### config.mk
export PLATFORM = asap7
export DESIGN_NAME = systolic_seq_ctrl
export DESIGN_NICKNAME = d
export VERILOG_FILES = /design/src/rtl/systolic_seq_ctrl.sv
export SDC_FILE = /design/constraint.sdc
export NUM_CORES = 1
export LEC_CHECK = 0
export BUFFER_PORTS_ARGS = -buffer_cell BUFx2_ASAP7_75t_R
export CELL_PAD_IN_SITES_DETAIL_PLACEMENT = 1
export CELL_PAD_IN_SITES_GLOBAL_PLACEMENT = 1
export CORE_MARGIN = 1.2
export CORE_UTILIZATION = 38
export CORNER = BC
export CTS_BUF_LIST = BUFx4_ASAP7_75t_R BUFx8_ASAP7_75t_R BUFx16f_ASAP7_75t_R
export CTS_CLUSTER_DIAMETER = 20
export DETAILED_ROUTE_END_ITERATION = 7
export HOLD_SLACK_MARGIN = 3.0
export PLACE_DENSITY = 0.83
export SYNTH_ARGS = -nofsm -noshare
export SYNTH_HDL_FRONTEND = slang
export SYNTH_SLANG_ARGS = --single-unit
### constraint.sdc
# times in ps, capacitances in fF
create_clock -name clk -period 255 [get_ports clk]
set_input_delay 38.25 -clock clk [delete_from_list [all_inputs] [get_ports clk]]
set_output_delay 38.25 -clock clk [all_outputs]
set_load 10 [all_outputs]
### src/rtl/systolic_seq_ctrl.sv
// Control sequencer for a DIM x DIM systolic MAC array.
// A job optionally zeroes the accumulators row by row, steps the skewed A/B
// wavefront, then drains result rows downstream under valid/ready.
// Every output is decoded from the state and counter registers only.
module systolic_seq_ctrl #(
  parameter int unsigned DIM    = 8,
  parameter int unsigned ROW_W  = $clog2(DIM),
  parameter int unsigned STEP_W = $clog2(3 * DIM - 1)
) (
  input  logic              clk,
  input  logic              rst,
  input  logic              start,
  input  logic              clear_c,
  output logic              busy,
  output logic              mac_en,
  output logic              c_wr_en,
  output logic [ROW_W-1:0]  c_row,
  output logic              c_zero,
  output logic [STEP_W-1:0] feed_step,
  output logic              out_valid,
  input  logic              out_ready,
  output logic              done
);

  // The shared counter is sized for the longest phase (COMPUTE); a row index
  // always fits because 3*DIM-3 >= DIM-1.
  localparam int unsigned CntW = STEP_W;

  localparam logic [CntW-1:0] LastRow  = CntW'(DIM - 1);
  localparam logic [CntW-1:0] LastStep = CntW'(3 * DIM - 3);

  typedef enum logic [2:0] {
    StIdle,
    StClear,
    StCompute,
    StDrain,
    StDone
  } state_e;

  state_e          state_q, state_d;
  logic [CntW-1:0] cnt_q, cnt_d;

  // State and shared row/step counter; synchronous reset wins over everything.
  always_ff @(posedge clk) begin
    if (rst) begin
      state_q <= StIdle;
      cnt_q   <= '0;
    end else begin
      state_q <= state_d;
      cnt_q   <= cnt_d;
    end
  end

  // Next-state logic; the counter restarts at 0 on every state change.
  always_comb begin
    state_d = state_q;
    cnt_d   = cnt_q;
    unique case (state_q)
      StIdle: begin
        cnt_d = '0;
        if (start) begin
          state_d = clear_c ? StClear : StCompute;
        end
      end
      StClear: begin
        if (cnt_q == LastRow) begin
          state_d = StCompute;
          cnt_d   = '0;
        end else begin
          cnt_d = cnt_q + 1'b1;
        end
      end
      StCompute: begin
        if (cnt_q == LastStep) begin
          state_d = StDrain;
          cnt_d   = '0;
        end else begin
          cnt_d = cnt_q + 1'b1;
        end
      end
      StDrain: begin
        // Row advances only on a handshake; holds indefinitely otherwise.
        if (out_ready) begin
          if (cnt_q == LastRow) begin
            state_d = StDone;
            cnt_d   = '0;
          end else begin
            cnt_d = cnt_q + 1'b1;
          end
        end
      end
      StDone: begin
        // A start seen here is dropped; the first acceptable one is in IDLE.
        state_d = StIdle;
        cnt_d   = '0;
      end
      default: begin
        state_d = StIdle;
        cnt_d   = '0;
      end
    endcase
  end

  // Moore output decode; feed_step and c_row read 0 outside their phases.
  always_comb begin
    busy      = 1'b0;
    mac_en    = 1'b0;
    c_wr_en   = 1'b0;
    c_zero    = 1'b0;
    out_valid = 1'b0;
    done      = 1'b0;
    c_row     = '0;
    feed_step = '0;
    unique case (state_q)
      StIdle: ;
      StClear: begin
        busy    = 1'b1;
        c_wr_en = 1'b1;
        c_zero  = 1'b1;
        c_row   = cnt_q[ROW_W-1:0];
      end
      StCompute: begin
        busy      = 1'b1;
        mac_en    = 1'b1;
        feed_step = cnt_q;
      end
      StDrain: begin
        busy      = 1'b1;
        out_valid = 1'b1;
        c_row     = cnt_q[ROW_W-1:0];
      end
      StDone: begin
        busy = 1'b1;
        done = 1'b1;
      end
      default: ;
    endcase
  end

endmodule
==> results.txt, run 1 <==
The critical path's largest stage delay was 63 ps; the total of cells resized after clock tree synthesis was 0. The tools report the wire length of the first global-routing pass as 314 um. The core outline area was 21.81 um2; the residual antenna-violating net count after detailed routing was 0.

For this run, the detailed router's first-pass iteration total came to 2. The run gives 1.039 ps as the post-route clock skew. The vias after detailed routing is 706, and the routability-driven placement congestion ratio is 0.4510. The worst hold path passes through 3 cells. The tools report the terminus of the critical flop-to-flop path as state_q[2]. Global routing finished with a remaining overflow of 0. The tools report the number of distinct standard cells referenced by the synthesized netlist as 26.

The net count after synthesis was 81. After routing, the total negative slack on setup checks comes to 0 ps. The run gives 0 as the total count of max-transition violations in the final report. Arrival time reported for the critical path endpoint: 189 ps.

In the routed design, unresolved DRC markers number 0. The run gives 2 as the deepest clock path buffer count. The detailed-route vias per instance came out at 5.516.

STA classifies the critical path endpoint as an output pin. The ratio of final minimum period to clock period was 0.8910. The number of port buffers works out to 18. Data on the critical path is required at its endpoint by 217 ps. In this run the power density over the cells is 31920 nW/um2.

The chip height is 7.213 um. The flow ran to the end, and the final reports show no timing, DRC or antenna violations. The worst min-delay path class was primary input to flop. The logs give 0.5094 for the core occupancy in the finished layout and 189 um for the wire length reported by the detailed router. The final hold violation count was 0; the clock net sink count was 8. The total track usage was 0.04816; the diode insertion count for antenna repair was 0.

The flop-to-flop setup slack came out at 65 ps. The library cell used most frequently in the layout, excluding fill and tap cells, is BUFx2_ASAP7_75t_R. In the final design database the tool counted 101 nets. The largest individual stage delay along the critical path comes from the cell DFFHQNx1_ASAP7_75t_R.

Timing startpoint of the critical path: state_q[1]. For this design the static power due to leakage is 6.899 nW. The logs give 0.2649 for the share of the yosys chip area belonging to registers and 4401 MHz for the maximum clock frequency.

The remaining max-slew budget at the tightest pin is 0.7747. In this run, the number of DRC markers left after iteration 0 of detailed routing was 14. The tree is rooted in a BUFx4_ASAP7_75t_R. From synthesis to final layout, the design area changed by 26.16%.

Once the clock tree was built, the setup fixing pass inserted 0 buffers. After detailed routing, the average wire length per cell comes to 1.477 um. TritonCTS created 3 clock buffers.

The run gives 0 as the count of maximum capacitance violations. The worst setup path is of the flop to output pin kind. Detailed placement finished with a half-perimeter wire length of 150.7 um. The top cell types in the final layout, fill and taps aside, are 18 x BUFx2_ASAP7_75t_R, 10 x AND2x2_ASAP7_75t_R, 8 x NOR2x1_ASAP7_75t_R, 8 x DFFHQNx1_ASAP7_75t_R, 6 x AND3x1_ASAP7_75t_R.

The via count of the first global-routing pass was 717. The worst hold path endpoint is state_q[2]. The die is 7.213 um wide.

The summed instance area of the synthesized netlist is 8.806 um2. Synthesis handed over a netlist of 76 instances. The combined buffer and inverter count along the critical path was 1. In this run the worst path has a maximum fanout of 10. The peak supply drop came out at 7493 uV.

After floorplanning, the core was divided into 17 placement rows. The synthesized design contains 8 register bits. Setup violations remaining at the end of the flow were counted as 0. At the pin with the least slew margin, the transition time is 72.11 ps. The clock slew seen by the registers of the worst setup and hold paths is 10 ps, and the maximum number of pins on one net before global-route repair is 11. For the starting density of the core, the log shows 0.4037.

The worst setup path is launched from a flop. For the worst flop-to-flop path, the logic depth is 5. The ratio of cells with drive above 1 in the final layout came out at 0.5213.

The tools report the final hold slack as 25.82 ps. The launching point of the worst reg2reg path was cnt_q[0]. The tools report the number of hold buffers added after CTS as 0. Setup repair after global routing left no endpoint under its margin. In this design, the largest share of critical-path delay is due to flip-flops.

TritonCTS built the clock tree. The clock period could shrink to 227.2 ps. I/O pin count: 19. Start point of the worst min-delay path: rst. The synthesis warning total came out at 1. The average cell area after synthesis came out at 0.1159 um2. The critical path goes through NAND2x1 > XNOR2x2 > BUFx2. Number of levels the H-tree was split into: 1. The die covers 52.03 um2. The run gives 34 ps as the insertion delay of the later-clocked pin in the worst-skew pair.
[cell families (layout without fill, tap and decap cells)]
logic type                Yosys count  in the layout  synth area share
AOI/OAI and AO/OA                  16             16            0.2103
xor gates and xnor gates            2              2           0.03642
buffers and inverters              12             30           0.09272
DFF                                 8              8            0.2649
and+or+nand+nor                    38             38            0.3957
[state kept, by name (all words and copies together) (netlist names)]
register  count
state_q       3
cnt_q         5
[stage by stage]
step | cells | setup WS (ps) | total power (W) | instance area [um2]
6_report | 128 | 27.79 | 0.0003546 | 11.11
5_1_grt | 128 | 21.10 | 0.0003680 | 11.11
4_1_cts | 128 | 27.68 | 0.0003565 | 11.11
3_5_place_dp | 125 | 60.43 | 0.0003125 | 10.80
3_3_place_gp | 125 | 60.76 | 0.0003107 | 10.80
2_1_floorplan | 76 | 66.85 | 0.0002919 | 8.806
[power by group]
| part | total (W) | switching [W] | internal, W |
|---|---|---|---|
| clock | 0.0000445 | 0.0000165 | 0.0000280 |
| combinational | 0.000218 | 0.000135 | 0.0000831 |
| sequential | 0.0000919 | 0.0000254 | 0.0000665 |
| total | 0.000355 | 0.000177 | 0.000178 |
[per-layer routing]
| layer | vias up | routed length (um) | global-route usage |
|---|---|---|---|
| M6 | 0 | 0 | 0 |
| M2 | 371 | 80 | 0.1053 |
| M3 | 33 | 87 | 0.09085 |
| M5 | 0 | 8 | 0.02187 |
| M4 | 11 | 13 | 0.01802 |
| M1 | 291 | - | - |
| M7 | - | 0 | 0 |
[worst max path at each step]
stage / endpoint / slack (ps) / depth (start not counted)
5_1_grt: busy / 21 / 3
6_report: busy / 28 / 3
2_1_floorplan: state_q[2] / 67 / 5
3_3_place_gp: state_q[2] / 61 / 6
4_1_cts: busy / 28 / 3
3_5_place_dp: state_q[2] / 60 / 5
[synthesized netlist by cell type]
cell type | n | area share
AO221x2_ASAP7_75t_R | 1 | 0.018
OAI21x1_ASAP7_75t_R | 4 | 0.053
OR2x2_ASAP7_75t_R | 2 | 0.020
NAND2x1_ASAP7_75t_R | 5 | 0.050
OA21x2_ASAP7_75t_R | 2 | 0.023
OR3x2_ASAP7_75t_R | 2 | 0.023
OA211x2_ASAP7_75t_R | 4 | 0.053
DFFHQNx1_ASAP7_75t_R | 8 | 0.26
BUFx3_ASAP7_75t_R | 2 | 0.020
OR3x1_ASAP7_75t_R | 2 | 0.020
OR5x1_ASAP7_75t_R | 1 | 0.013
AOI21x1_ASAP7_75t_R | 1 | 0.013
NOR3x1_ASAP7_75t_R | 1 | 0.018
BUFx6f_ASAP7_75t_R | 1 | 0.017
OR4x2_ASAP7_75t_R | 1 | 0.013
XNOR2x2_ASAP7_75t_R | 1 | 0.018
AO21x1_ASAP7_75t_R | 3 | 0.030
INVx2_ASAP7_75t_R | 1 | 0.0066
INVx3_ASAP7_75t_R | 2 | 0.017
XOR2x2_ASAP7_75t_R | 1 | 0.018
AOI211x1_ASAP7_75t_R | 1 | 0.020
AND2x2_ASAP7_75t_R | 10 | 0.099
INVx1_ASAP7_75t_R | 5 | 0.025
NOR2x1_ASAP7_75t_R | 8 | 0.079
BUFx2_ASAP7_75t_R | 1 | 0.0083
AND3x1_ASAP7_75t_R | 6 | 0.060
[tightest hold or removal path: cells and delay by family]
family / cells / cell delay, ps
buf+inv: 2 / 18
simple gates: 1 / 14
[layout make-up]
cell class	instances	area, um2
Multi-Input combinational cell	56	5.657
Inverter	8	0.4228
Sequential cell	8	2.333
Clock buffer	3	0.3062
Tap cell	34	0.9914
Fill cell	172	10.70
Timing Repair Buffer	19	1.400
Note: power is estimated with default switching activity, not from simulation.
==> run 2: changes to the inputs <==
--- a/config.mk
+++ b/config.mk
@@ -8,14 +8,14 @@
 export BUFFER_PORTS_ARGS = -buffer_cell BUFx2_ASAP7_75t_R
 export CELL_PAD_IN_SITES_DETAIL_PLACEMENT = 1
 export CELL_PAD_IN_SITES_GLOBAL_PLACEMENT = 1
-export CORE_MARGIN = 1.2
-export CORE_UTILIZATION = 38
+export CORE_MARGIN = 3
+export CORE_UTILIZATION = 25
 export CORNER = BC
 export CTS_BUF_LIST = BUFx4_ASAP7_75t_R BUFx8_ASAP7_75t_R BUFx16f_ASAP7_75t_R
 export CTS_CLUSTER_DIAMETER = 20
 export DETAILED_ROUTE_END_ITERATION = 7
 export HOLD_SLACK_MARGIN = 3.0
-export PLACE_DENSITY = 0.83
+export PLACE_DENSITY = 0.61
 export SYNTH_ARGS = -nofsm -noshare
 export SYNTH_HDL_FRONTEND = slang
 export SYNTH_SLANG_ARGS = --single-unit
==> run 2 against run 1 <==
Final cell count increased by 6.3%. Die area grew to 2.7 times the previous value. Highest routed layer unchanged. Critical endpoint is now feed_step[3]. First-iteration DRC count up 7.1%.
==> results.txt, run 2 (same netlist as run 1, synthesis figures left out) <==
For the core outline area, the log shows 33.37 um2 (+53%). The chip height was 11.94 um (+65%); the core occupancy in the finished layout was 0.3399 (-0.1695). The flip-flop count of the largest register after layout works out to 5 (unchanged).

The die boundary width came out at 11.94 um (+65%). The shortest clock period the worst path allows after layout was 228.0 ps (+0.7729 ps); the I/O pin count was 19 (unchanged). The min-delay analysis places its worst path in the category primary input to flop. The cell at the root of the clock tree is BUFx4_ASAP7_75t_R.

The wire length on M2 was 85 um (+6.3%). Leading cell type in the layout, fill and taps excluded: BUFx2_ASAP7_75t_R. The tools report the routed wire length on M3 as 81 um (-6.9%). The endpoint identified for the worst register-to-register timing path is state_q[2].

Switching power share of the total: 0.5025 (+0.003322). The worst setup path is launched from a flop. Relative to the synthesized area, the layout overhead comes to 28.81%. The tools report the peak supply drop as 12470 uV (+66%). The count of maximum capacitance violations is 0 (unchanged), and the clock net sink count is 8 (unchanged). The depth of the worst hold-timing path is 3 (unchanged), and the number of port buffers is 18 (unchanged).

The run gives 0.4657 (+3.3%) as the routability-driven placement congestion ratio. Via count of the first global-routing pass: 708 (-1.3%). For the total count of max-transition violations in the final report, the log shows 0 (unchanged).

The path with the worst hold slack has its endpoint at state_q[2]. The number of placed instances with taps included came out at 133 (+6.4%). For the total length of routed M4 wires, the log shows 46 um (+250%). The logs give 0 (unchanged) for the residual antenna-violating net count after detailed routing and 15 (+1) for the first-iteration detailed-routing DRC count. Setup repair after global routing left no endpoint under its margin. The placement row count is 21 (+4), and the ratio of cells with drive above 1 in the final layout is 0.5213 (unchanged). The logs give 136 (+6.3%) for the filler-free cell count of the finished design and 0 (unchanged) for the diode insertion count for antenna repair. The run gives 696 (-1.4%) as the vias after detailed routing.

The sum of negative setup slack is 0 ps (unchanged). TritonCTS built the clock tree. Number of nets in the layout: 101 (unchanged). The deepest clock path buffer count came out at 2 (unchanged). For the share of power burned in combinational logic, the log shows 0.620 (+0.005).

The tools report the endpoint type of the worst setup path as an output pin. For the buffers inserted during post-CTS setup optimization, the log shows 0 (unchanged). The remaining max-slew budget at the tightest pin is 0.7792 (+0.004555).

The areal power density over the cells was 31470 nW/um2 (-1.4%); the internal power component was 0.0001776 W (about the same). Number of iterations in the first detailed-routing pass: 2 (unchanged). The full die area was 142.4 um2 (+170%). The tools report the launching point of the worst reg2reg path as state_q[0]. The startpoint identified for the worst hold timing path is rst. The leakage power figure was 6.899 nW (unchanged); the remaining design rule violation count was 0 (unchanged).

The largest registers in the layout are cnt_q x5, state_q x3. The number of levels the H-tree was split into came out at 1 (unchanged). The insertion delay of the later-clocked pin in the worst-skew pair is 34 ps (about the same), and the switching power is 0.0001794 W (+1.3%).

The TritonCTS buffer count came out at 3 (unchanged). The top cell types in the final layout, fill and taps aside, are 18 x BUFx2_ASAP7_75t_R, 10 x AND2x2_ASAP7_75t_R, 8 x NOR2x1_ASAP7_75t_R, 8 x DFFHQNx1_ASAP7_75t_R, 6 x AND3x1_ASAP7_75t_R. The remaining global-route overflow is 0 (unchanged). The maximum clock frequency is 4386 MHz (-0.34%), and the transition at the pin with the smallest max-transition slack is 70.65 ps (-1.458 ps).

The run gives 0.02053 (-0.02763) as the total track usage. Wire length of the first global-routing pass: 360 um (+15%). The largest driver fanout on the critical path was 7 (-3). The count of final setup violators came out at 0 (unchanged). The clock slew seen by the registers of the worst setup and hold paths came out at 10 ps (about the same).

The critical path data required time is 217 ps (about the same). Count of cells along the worst register-to-register path: 6 (+1). The detailed-route vias per instance is 5.118 (-7.2%), and the number of hold buffers added after CTS is 0 (unchanged). The run gives 0.2639 (-0.1399) as the starting density of the core.

For the arrival time reported for the critical path endpoint, the log shows 190 ps (about the same). The mean routed wirelength per cell is 1.654 um (+12%). The post-detailed-placement half-perimeter wirelength was 189.6 um (+26%); the total of cells resized after clock tree synthesis was 0 (unchanged). The post-route clock skew was 0.6838 ps (-0.3555 ps); the final hold violation count was 0 (unchanged). The flop-to-flop setup slack is 64 ps (about the same), and the ratio of final minimum period to clock period is 0.8940 (+0.003031). The tools report the part of the total power dissipated in sequential elements as 0.255 (-0.004). Register with the highest flop count: cnt_q.

The run finished with clean final reports. The tools report the maximum number of pins on one net before global-route repair as 13 (+2). The proportion of power drawn by the clock network was 0.125 (about the same). The class of the most critical setup path is flop to output pin.

The wire length reported by the detailed router is 225 um (+19%).
-- run 2: worst max-delay path, stage by stage, from the launching register on --
cell                  delay [ps]
DFFHQNx1_ASAP7_75t_R          58
NAND2x1_ASAP7_75t_R           14
OR2x2_ASAP7_75t_R             25
INVx3_ASAP7_75t_R             12
AND2x2_ASAP7_75t_R            17
BUFx2_ASAP7_75t_R             25
-- run 2: routing by layer --
layer / track usage / up-vias / share of wire
M7: 0 / - / 0
M6: 0 / 0 / 0
M5: 0.01160 / 0 / 0.049
M4: 0.02284 / 9 / 0.20
M3: 0.02946 / 36 / 0.36
M2: 0.03975 / 360 / 0.38
M1: - / 291 / -
-- run 2: worst max path at each step --
stage / slack (ps) / endpoint / cells past startpoint / from
2_1_floorplan: 67 / state_q[2] / 5 / cnt_q[2]
3_3_place_gp: 58 / state_q[2] / 6 / state_q[0]
3_5_place_dp: 59 / state_q[2] / 6 / state_q[0]
4_1_cts: 25 / busy / 3 / state_q[1]
5_1_grt: 18 / feed_step[1] / 5 / state_q[0]
6_report: 27 / feed_step[3] / 5 / state_q[0]
-- run 2: cell type report --
type,instances,area (um2)
fill,221,22.03
timing repair buffer,19,1.400
tap,42,1.225
clock buffer,3,0.3062
inverter,8,0.4228
multi-input combinational,56,5.657
sequential,8,2.333
-- run 2: power by group through the flow --
stage / clock (W) / combinational (W) / sequential (W)
after detailed placement: 0 / 0.000224 / 0.0000929
after global routing: 0.0000474 / 0.000233 / 0.0000933
final: 0.0000446 / 0.000221 / 0.0000910
after global placement: 0 / 0.000223 / 0.0000925
after floorplan: 0 / 0.000216 / 0.0000757
after CTS: 0.0000454 / 0.000224 / 0.0000915
-- run 2: metrics by stage --
step	hold slack (ps)	area, um2	power, W	setup WS (ps)
after floorplan	42.72	8.806	0.0002919	66.85
after global placement	61.69	11.04	0.0003155	58.30
after detailed placement	61.71	11.04	0.0003165	58.84
after CTS	24.89	11.34	0.0003612	25.28
after global routing	25.73	11.34	0.0003736	18.41
final	25.65	11.34	0.0003570	27.02
==> run 3: changes to the inputs <==
--- a/config.mk
+++ b/config.mk
@@ -5,6 +5,7 @@
 export SDC_FILE = /design/constraint.sdc
 export NUM_CORES = 1
 export LEC_CHECK = 0
+export ABC_AREA = 1
 export BUFFER_PORTS_ARGS = -buffer_cell BUFx2_ASAP7_75t_R
 export CELL_PAD_IN_SITES_DETAIL_PLACEMENT = 1
 export CELL_PAD_IN_SITES_GLOBAL_PLACEMENT = 1
@@ -13,9 +14,11 @@
 export CORNER = BC
 export CTS_BUF_LIST = BUFx4_ASAP7_75t_R BUFx8_ASAP7_75t_R BUFx16f_ASAP7_75t_R
 export CTS_CLUSTER_DIAMETER = 20
+export CTS_CLUSTER_SIZE = 28
 export DETAILED_ROUTE_END_ITERATION = 7
+export GPL_TIMING_DRIVEN = 0
 export HOLD_SLACK_MARGIN = 3.0
-export PLACE_DENSITY = 0.61
+export PLACE_DENSITY = 0.6
 export SYNTH_ARGS = -nofsm -noshare
 export SYNTH_HDL_FRONTEND = slang
 export SYNTH_SLANG_ARGS = --single-unit
==> run 3 against run 2 <==
Clock-buffer cell count unchanged. Final area up 15%. Critical path type unchanged. Highest routed layer unchanged. Wire length up 4.9%. Register-to-register slack worse by 3 ps. Area after synthesis up 16%. Power down 2.6%. Final cell count up 14%. Utilization up 0.67 points. Clock power about the same.
==> results.txt, run 3 <==
The post-synthesis adder-cell area fraction came out at 0 (unchanged). Ranked by flip-flop count, first place goes to cnt_q. For the placement row count, the log shows 22 (+4.8%). The synthesized netlist cell count is 91 (+20%).

The number of port buffers came out at 17 (-1). Ranked by instance count, the synthesized netlist is headed by 19 x NOR2x1_ASAP7_75t_R, 13 x INVx1_ASAP7_75t_R, 12 x NAND2x1_ASAP7_75t_R. By instance count, the leading cell after synthesis is NOR2x1_ASAP7_75t_R. The number of levels the H-tree was split into is 1 (unchanged).

Total non-filler cell area in the finished layout: 13.01 um2 (+15%). Post-detailed-placement half-perimeter wirelength: 206.1 um (+8.7%). The total count of max-transition violations in the final report came out at 0 (unchanged). Number of iterations in the first detailed-routing pass: 2 (unchanged). The worst setup path is of the flop to output pin kind. The tools report the full die area as 153.3 um2 (+7.6%).

The run gives 0.4656 (about the same) as the routability-driven placement congestion ratio. For the number of hold buffers added after CTS, the log shows 0 (unchanged). The summed instance area of the synthesized netlist is 10.18 um2 (+16%). The run gives 0.2292 (-0.03567) as the share of the yosys chip area belonging to registers.

Chip height: 12.38 um (+3.7%). The count of maximum capacitance violations is 0 (unchanged), and the via count of the first global-routing pass is 738 (+4.2%). The ratio of cells with drive above 1 in the final layout was 0.3243 (-0.1970). The tools report the startpoint type of the worst setup path as a flop.

The clock slew seen by the registers of the worst setup and hold paths is 9 ps (about the same), and the number of nets in the layout is 118 (+17%). The critical path goes through INVx1 > NAND3x1 > NOR2x1 > BUFx2. Transition at the pin with the smallest max-transition slack: 68.55 ps (-2.101 ps).

By area the synthesized netlist is led by DFFHQNx1_ASAP7_75t_R 23%, NOR2x1_ASAP7_75t_R 16%, NAND2x1_ASAP7_75t_R 10%. The core outline area was 37.53 um2 (+12%); the diode insertion count for antenna repair was 0 (unchanged). The number of distinct standard cells referenced by the synthesized netlist is 22 (-15%).

For the starting density of the core, the log shows 0.2712 (+0.007319). The placed cell area was 12.70 um2 (+15%); the insertion delay of the later-clocked pin in the worst-skew pair was 35 ps (about the same). For the clock net sink count, the log shows 8 (unchanged).

In this run the clock root is driven by a BUFx4_ASAP7_75t_R. The flip-flop count of the largest register after layout was 5 (unchanged); the detailed-route vias per instance was 4.826 (-5.7%). Area fraction in and, or, nand and nor cells after synthesis: 0.4656 (+0.06992). Synthesis-to-finish area growth: 27.79%. The run gives 3 (unchanged) as the TritonCTS buffer count. The compound-gate portion of the synthesized area was 0.1719 (-0.03835); the count of final setup violators was 0 (unchanged). The tools report the leakage power figure as 7.343 nW (+6.4%).

Flop and latch count out of synthesis: 8 (unchanged). In this run the worst hold path is classified as primary input to flop. The die boundary width was 12.38 um (+3.7%). The tools report the endpoint type of the worst setup path as an output pin. The peak supply drop was 3377 uV (-73%). The critical path's largest stage delay works out to 50 ps (-9 ps). The shortest clock period the worst path allows after layout is 232.0 ps (+4.054 ps), and the wire length reported by the detailed router is 236 um (+4.9%). After synthesis, the largest family of logic cells by area is simple AND/OR/NAND/NOR gates. The leading cell type in the layout, fill and taps excluded is BUFx2_ASAP7_75t_R. The buffers inserted during post-CTS setup optimization is 0 (unchanged), and the first-iteration detailed-routing DRC count is 47 (+32).

The tools report the vias after detailed routing as 748 (+7.5%). For the maximum clock frequency, the log shows 4310 MHz (-1.7%). The mean routed wirelength per cell works out to 1.523 um (-8.0%). The arrival time reported for the critical path endpoint came out at 194 ps (+4 ps).

The run gives 0 (unchanged) as the remaining global-route overflow. The areal power density over the cells is 26730 nW/um2 (-15%). Dominant synthesized flop cell: DFFHQNx1_ASAP7_75t_R. The final hold violation count came out at 0 (unchanged). The deepest clock path buffer count was 2 (unchanged); the I/O pin count was 19 (unchanged). The share of Yosys cell area claimed by the top area cell type is 0.2292 (-0.03567), and the ratio of final minimum period to clock period is 0.9099 (+0.01590).

The synthesized-area fraction occupied by xor and xnor cells works out to 0.03295 (-0.003473). The synthesis warning total was 1 (unchanged). For this design, the slowest cell found on the critical path is DFFHQNx1_ASAP7_75t_R.

Leaving out fill and tap cells, the most frequent cells in the layout are 21 x BUFx2_ASAP7_75t_R, 19 x NOR2x1_ASAP7_75t_R, 13 x INVx1_ASAP7_75t_R, 12 x NAND2x1_ASAP7_75t_R, 8 x DFFHQNx1_ASAP7_75t_R. The largest driver fanout on the critical path is 7 (unchanged), and the total track usage is 0.01956 (-0.0009751). Setup repair after global routing left no endpoint under its margin.

The net count after synthesis is 96 (+19%), and the sum of negative setup slack is 0 ps (unchanged). The critical path data required time is 217 ps (about the same), and the average cell area after synthesis is 0.1118 um2 (-3.5%). Top cell type by total area after synthesis: DFFHQNx1_ASAP7_75t_R. The wire length of the first global-routing pass is 365 um (+1.4%), and the post-route clock skew is 0.9828 ps (+0.2991 ps). The maximum number of pins on one net before global-route repair is 8 (-5). The remaining design rule violation count came out at 0 (unchanged). The run finished with clean final reports. Share of async-settable or async-resettable flops after synthesis: 0 (unchanged). The largest registers in the layout are cnt_q x5, state_q x3.

The tools report the residual antenna-violating net count after detailed routing as 0 (unchanged). TritonCTS built the clock tree. The remaining max-slew budget at the tightest pin is 0.7858 (+0.006567), and the total of cells resized after clock tree synthesis is 0 (unchanged).
==> run 3: cell families (layout without fill, tap and decap cells) <==
family,count (synthesis),in the layout
AOI/OAI and AO/OA,15,15
xor gates and xnor gates,2,2
buffers and inverters,19,39
and+or+nand+nor,47,47
DFF,8,8
==> run 3: cell type report <==
type / count / area [um2]
sequential: 8 / 2.333
multi-input combinational: 64 / 6.823
tap: 44 / 1.283
buffer: 4 / 0.2916
clock buffer: 3 / 0.3062
inverter: 15 / 0.7290
timing repair buffer: 17 / 1.239
fill: 237 / 24.52
==> run 3: metrics by stage <==
step,hold slack [ps],power [W],setup slack [ps],instances,util
after CTS,17.23,0.0003531,21.18,155,0.3465
after global routing,17.32,0.0003625,13.82,155,0.3465
after floorplan,51.31,0.0002742,53.95,91,-
after global placement,54.19,0.0003072,58.99,152,0.3384
after detailed placement,54.35,0.0003080,57.76,152,0.3384
final,17.17,0.0003476,22.97,155,0.3465
==> run 3: where the power goes <==
part           switching [W]  internal [W]
sequential         0.0000144     0.0000629
clock              0.0000165     0.0000280
combinational       0.000157     0.0000685
==> run 3: per-layer routing <==
metal	vias to the layer above	wire length [um]	global-route usage
M1	320	-	-
M2	386	87	0.03507
M3	26	108	0.03719
M4	16	16	0.009937
M5	0	23	0.01410
M6	0	0	0
M7	-	0	0
==> run 3: worst paths after layout <==
path	startpoint	end	slack (ps)	depth (start not counted)
setup reg to reg	state_q[1]	state_q[0]	61	7
setup / recovery	state_q[1]	feed_step[3]	23	4
hold reg to reg	cnt_q[1]	cnt_q[1]	55	2
hold / removal	rst	cnt_q[3]	17	2
==> run 3: worst max-delay path: cells and delay by family (launching register included) <==
kind                   cells  cell delay [ps]
AND/OR/NAND/NOR            2               52
buffers and inverters      2               54
flip-flops                 1               50
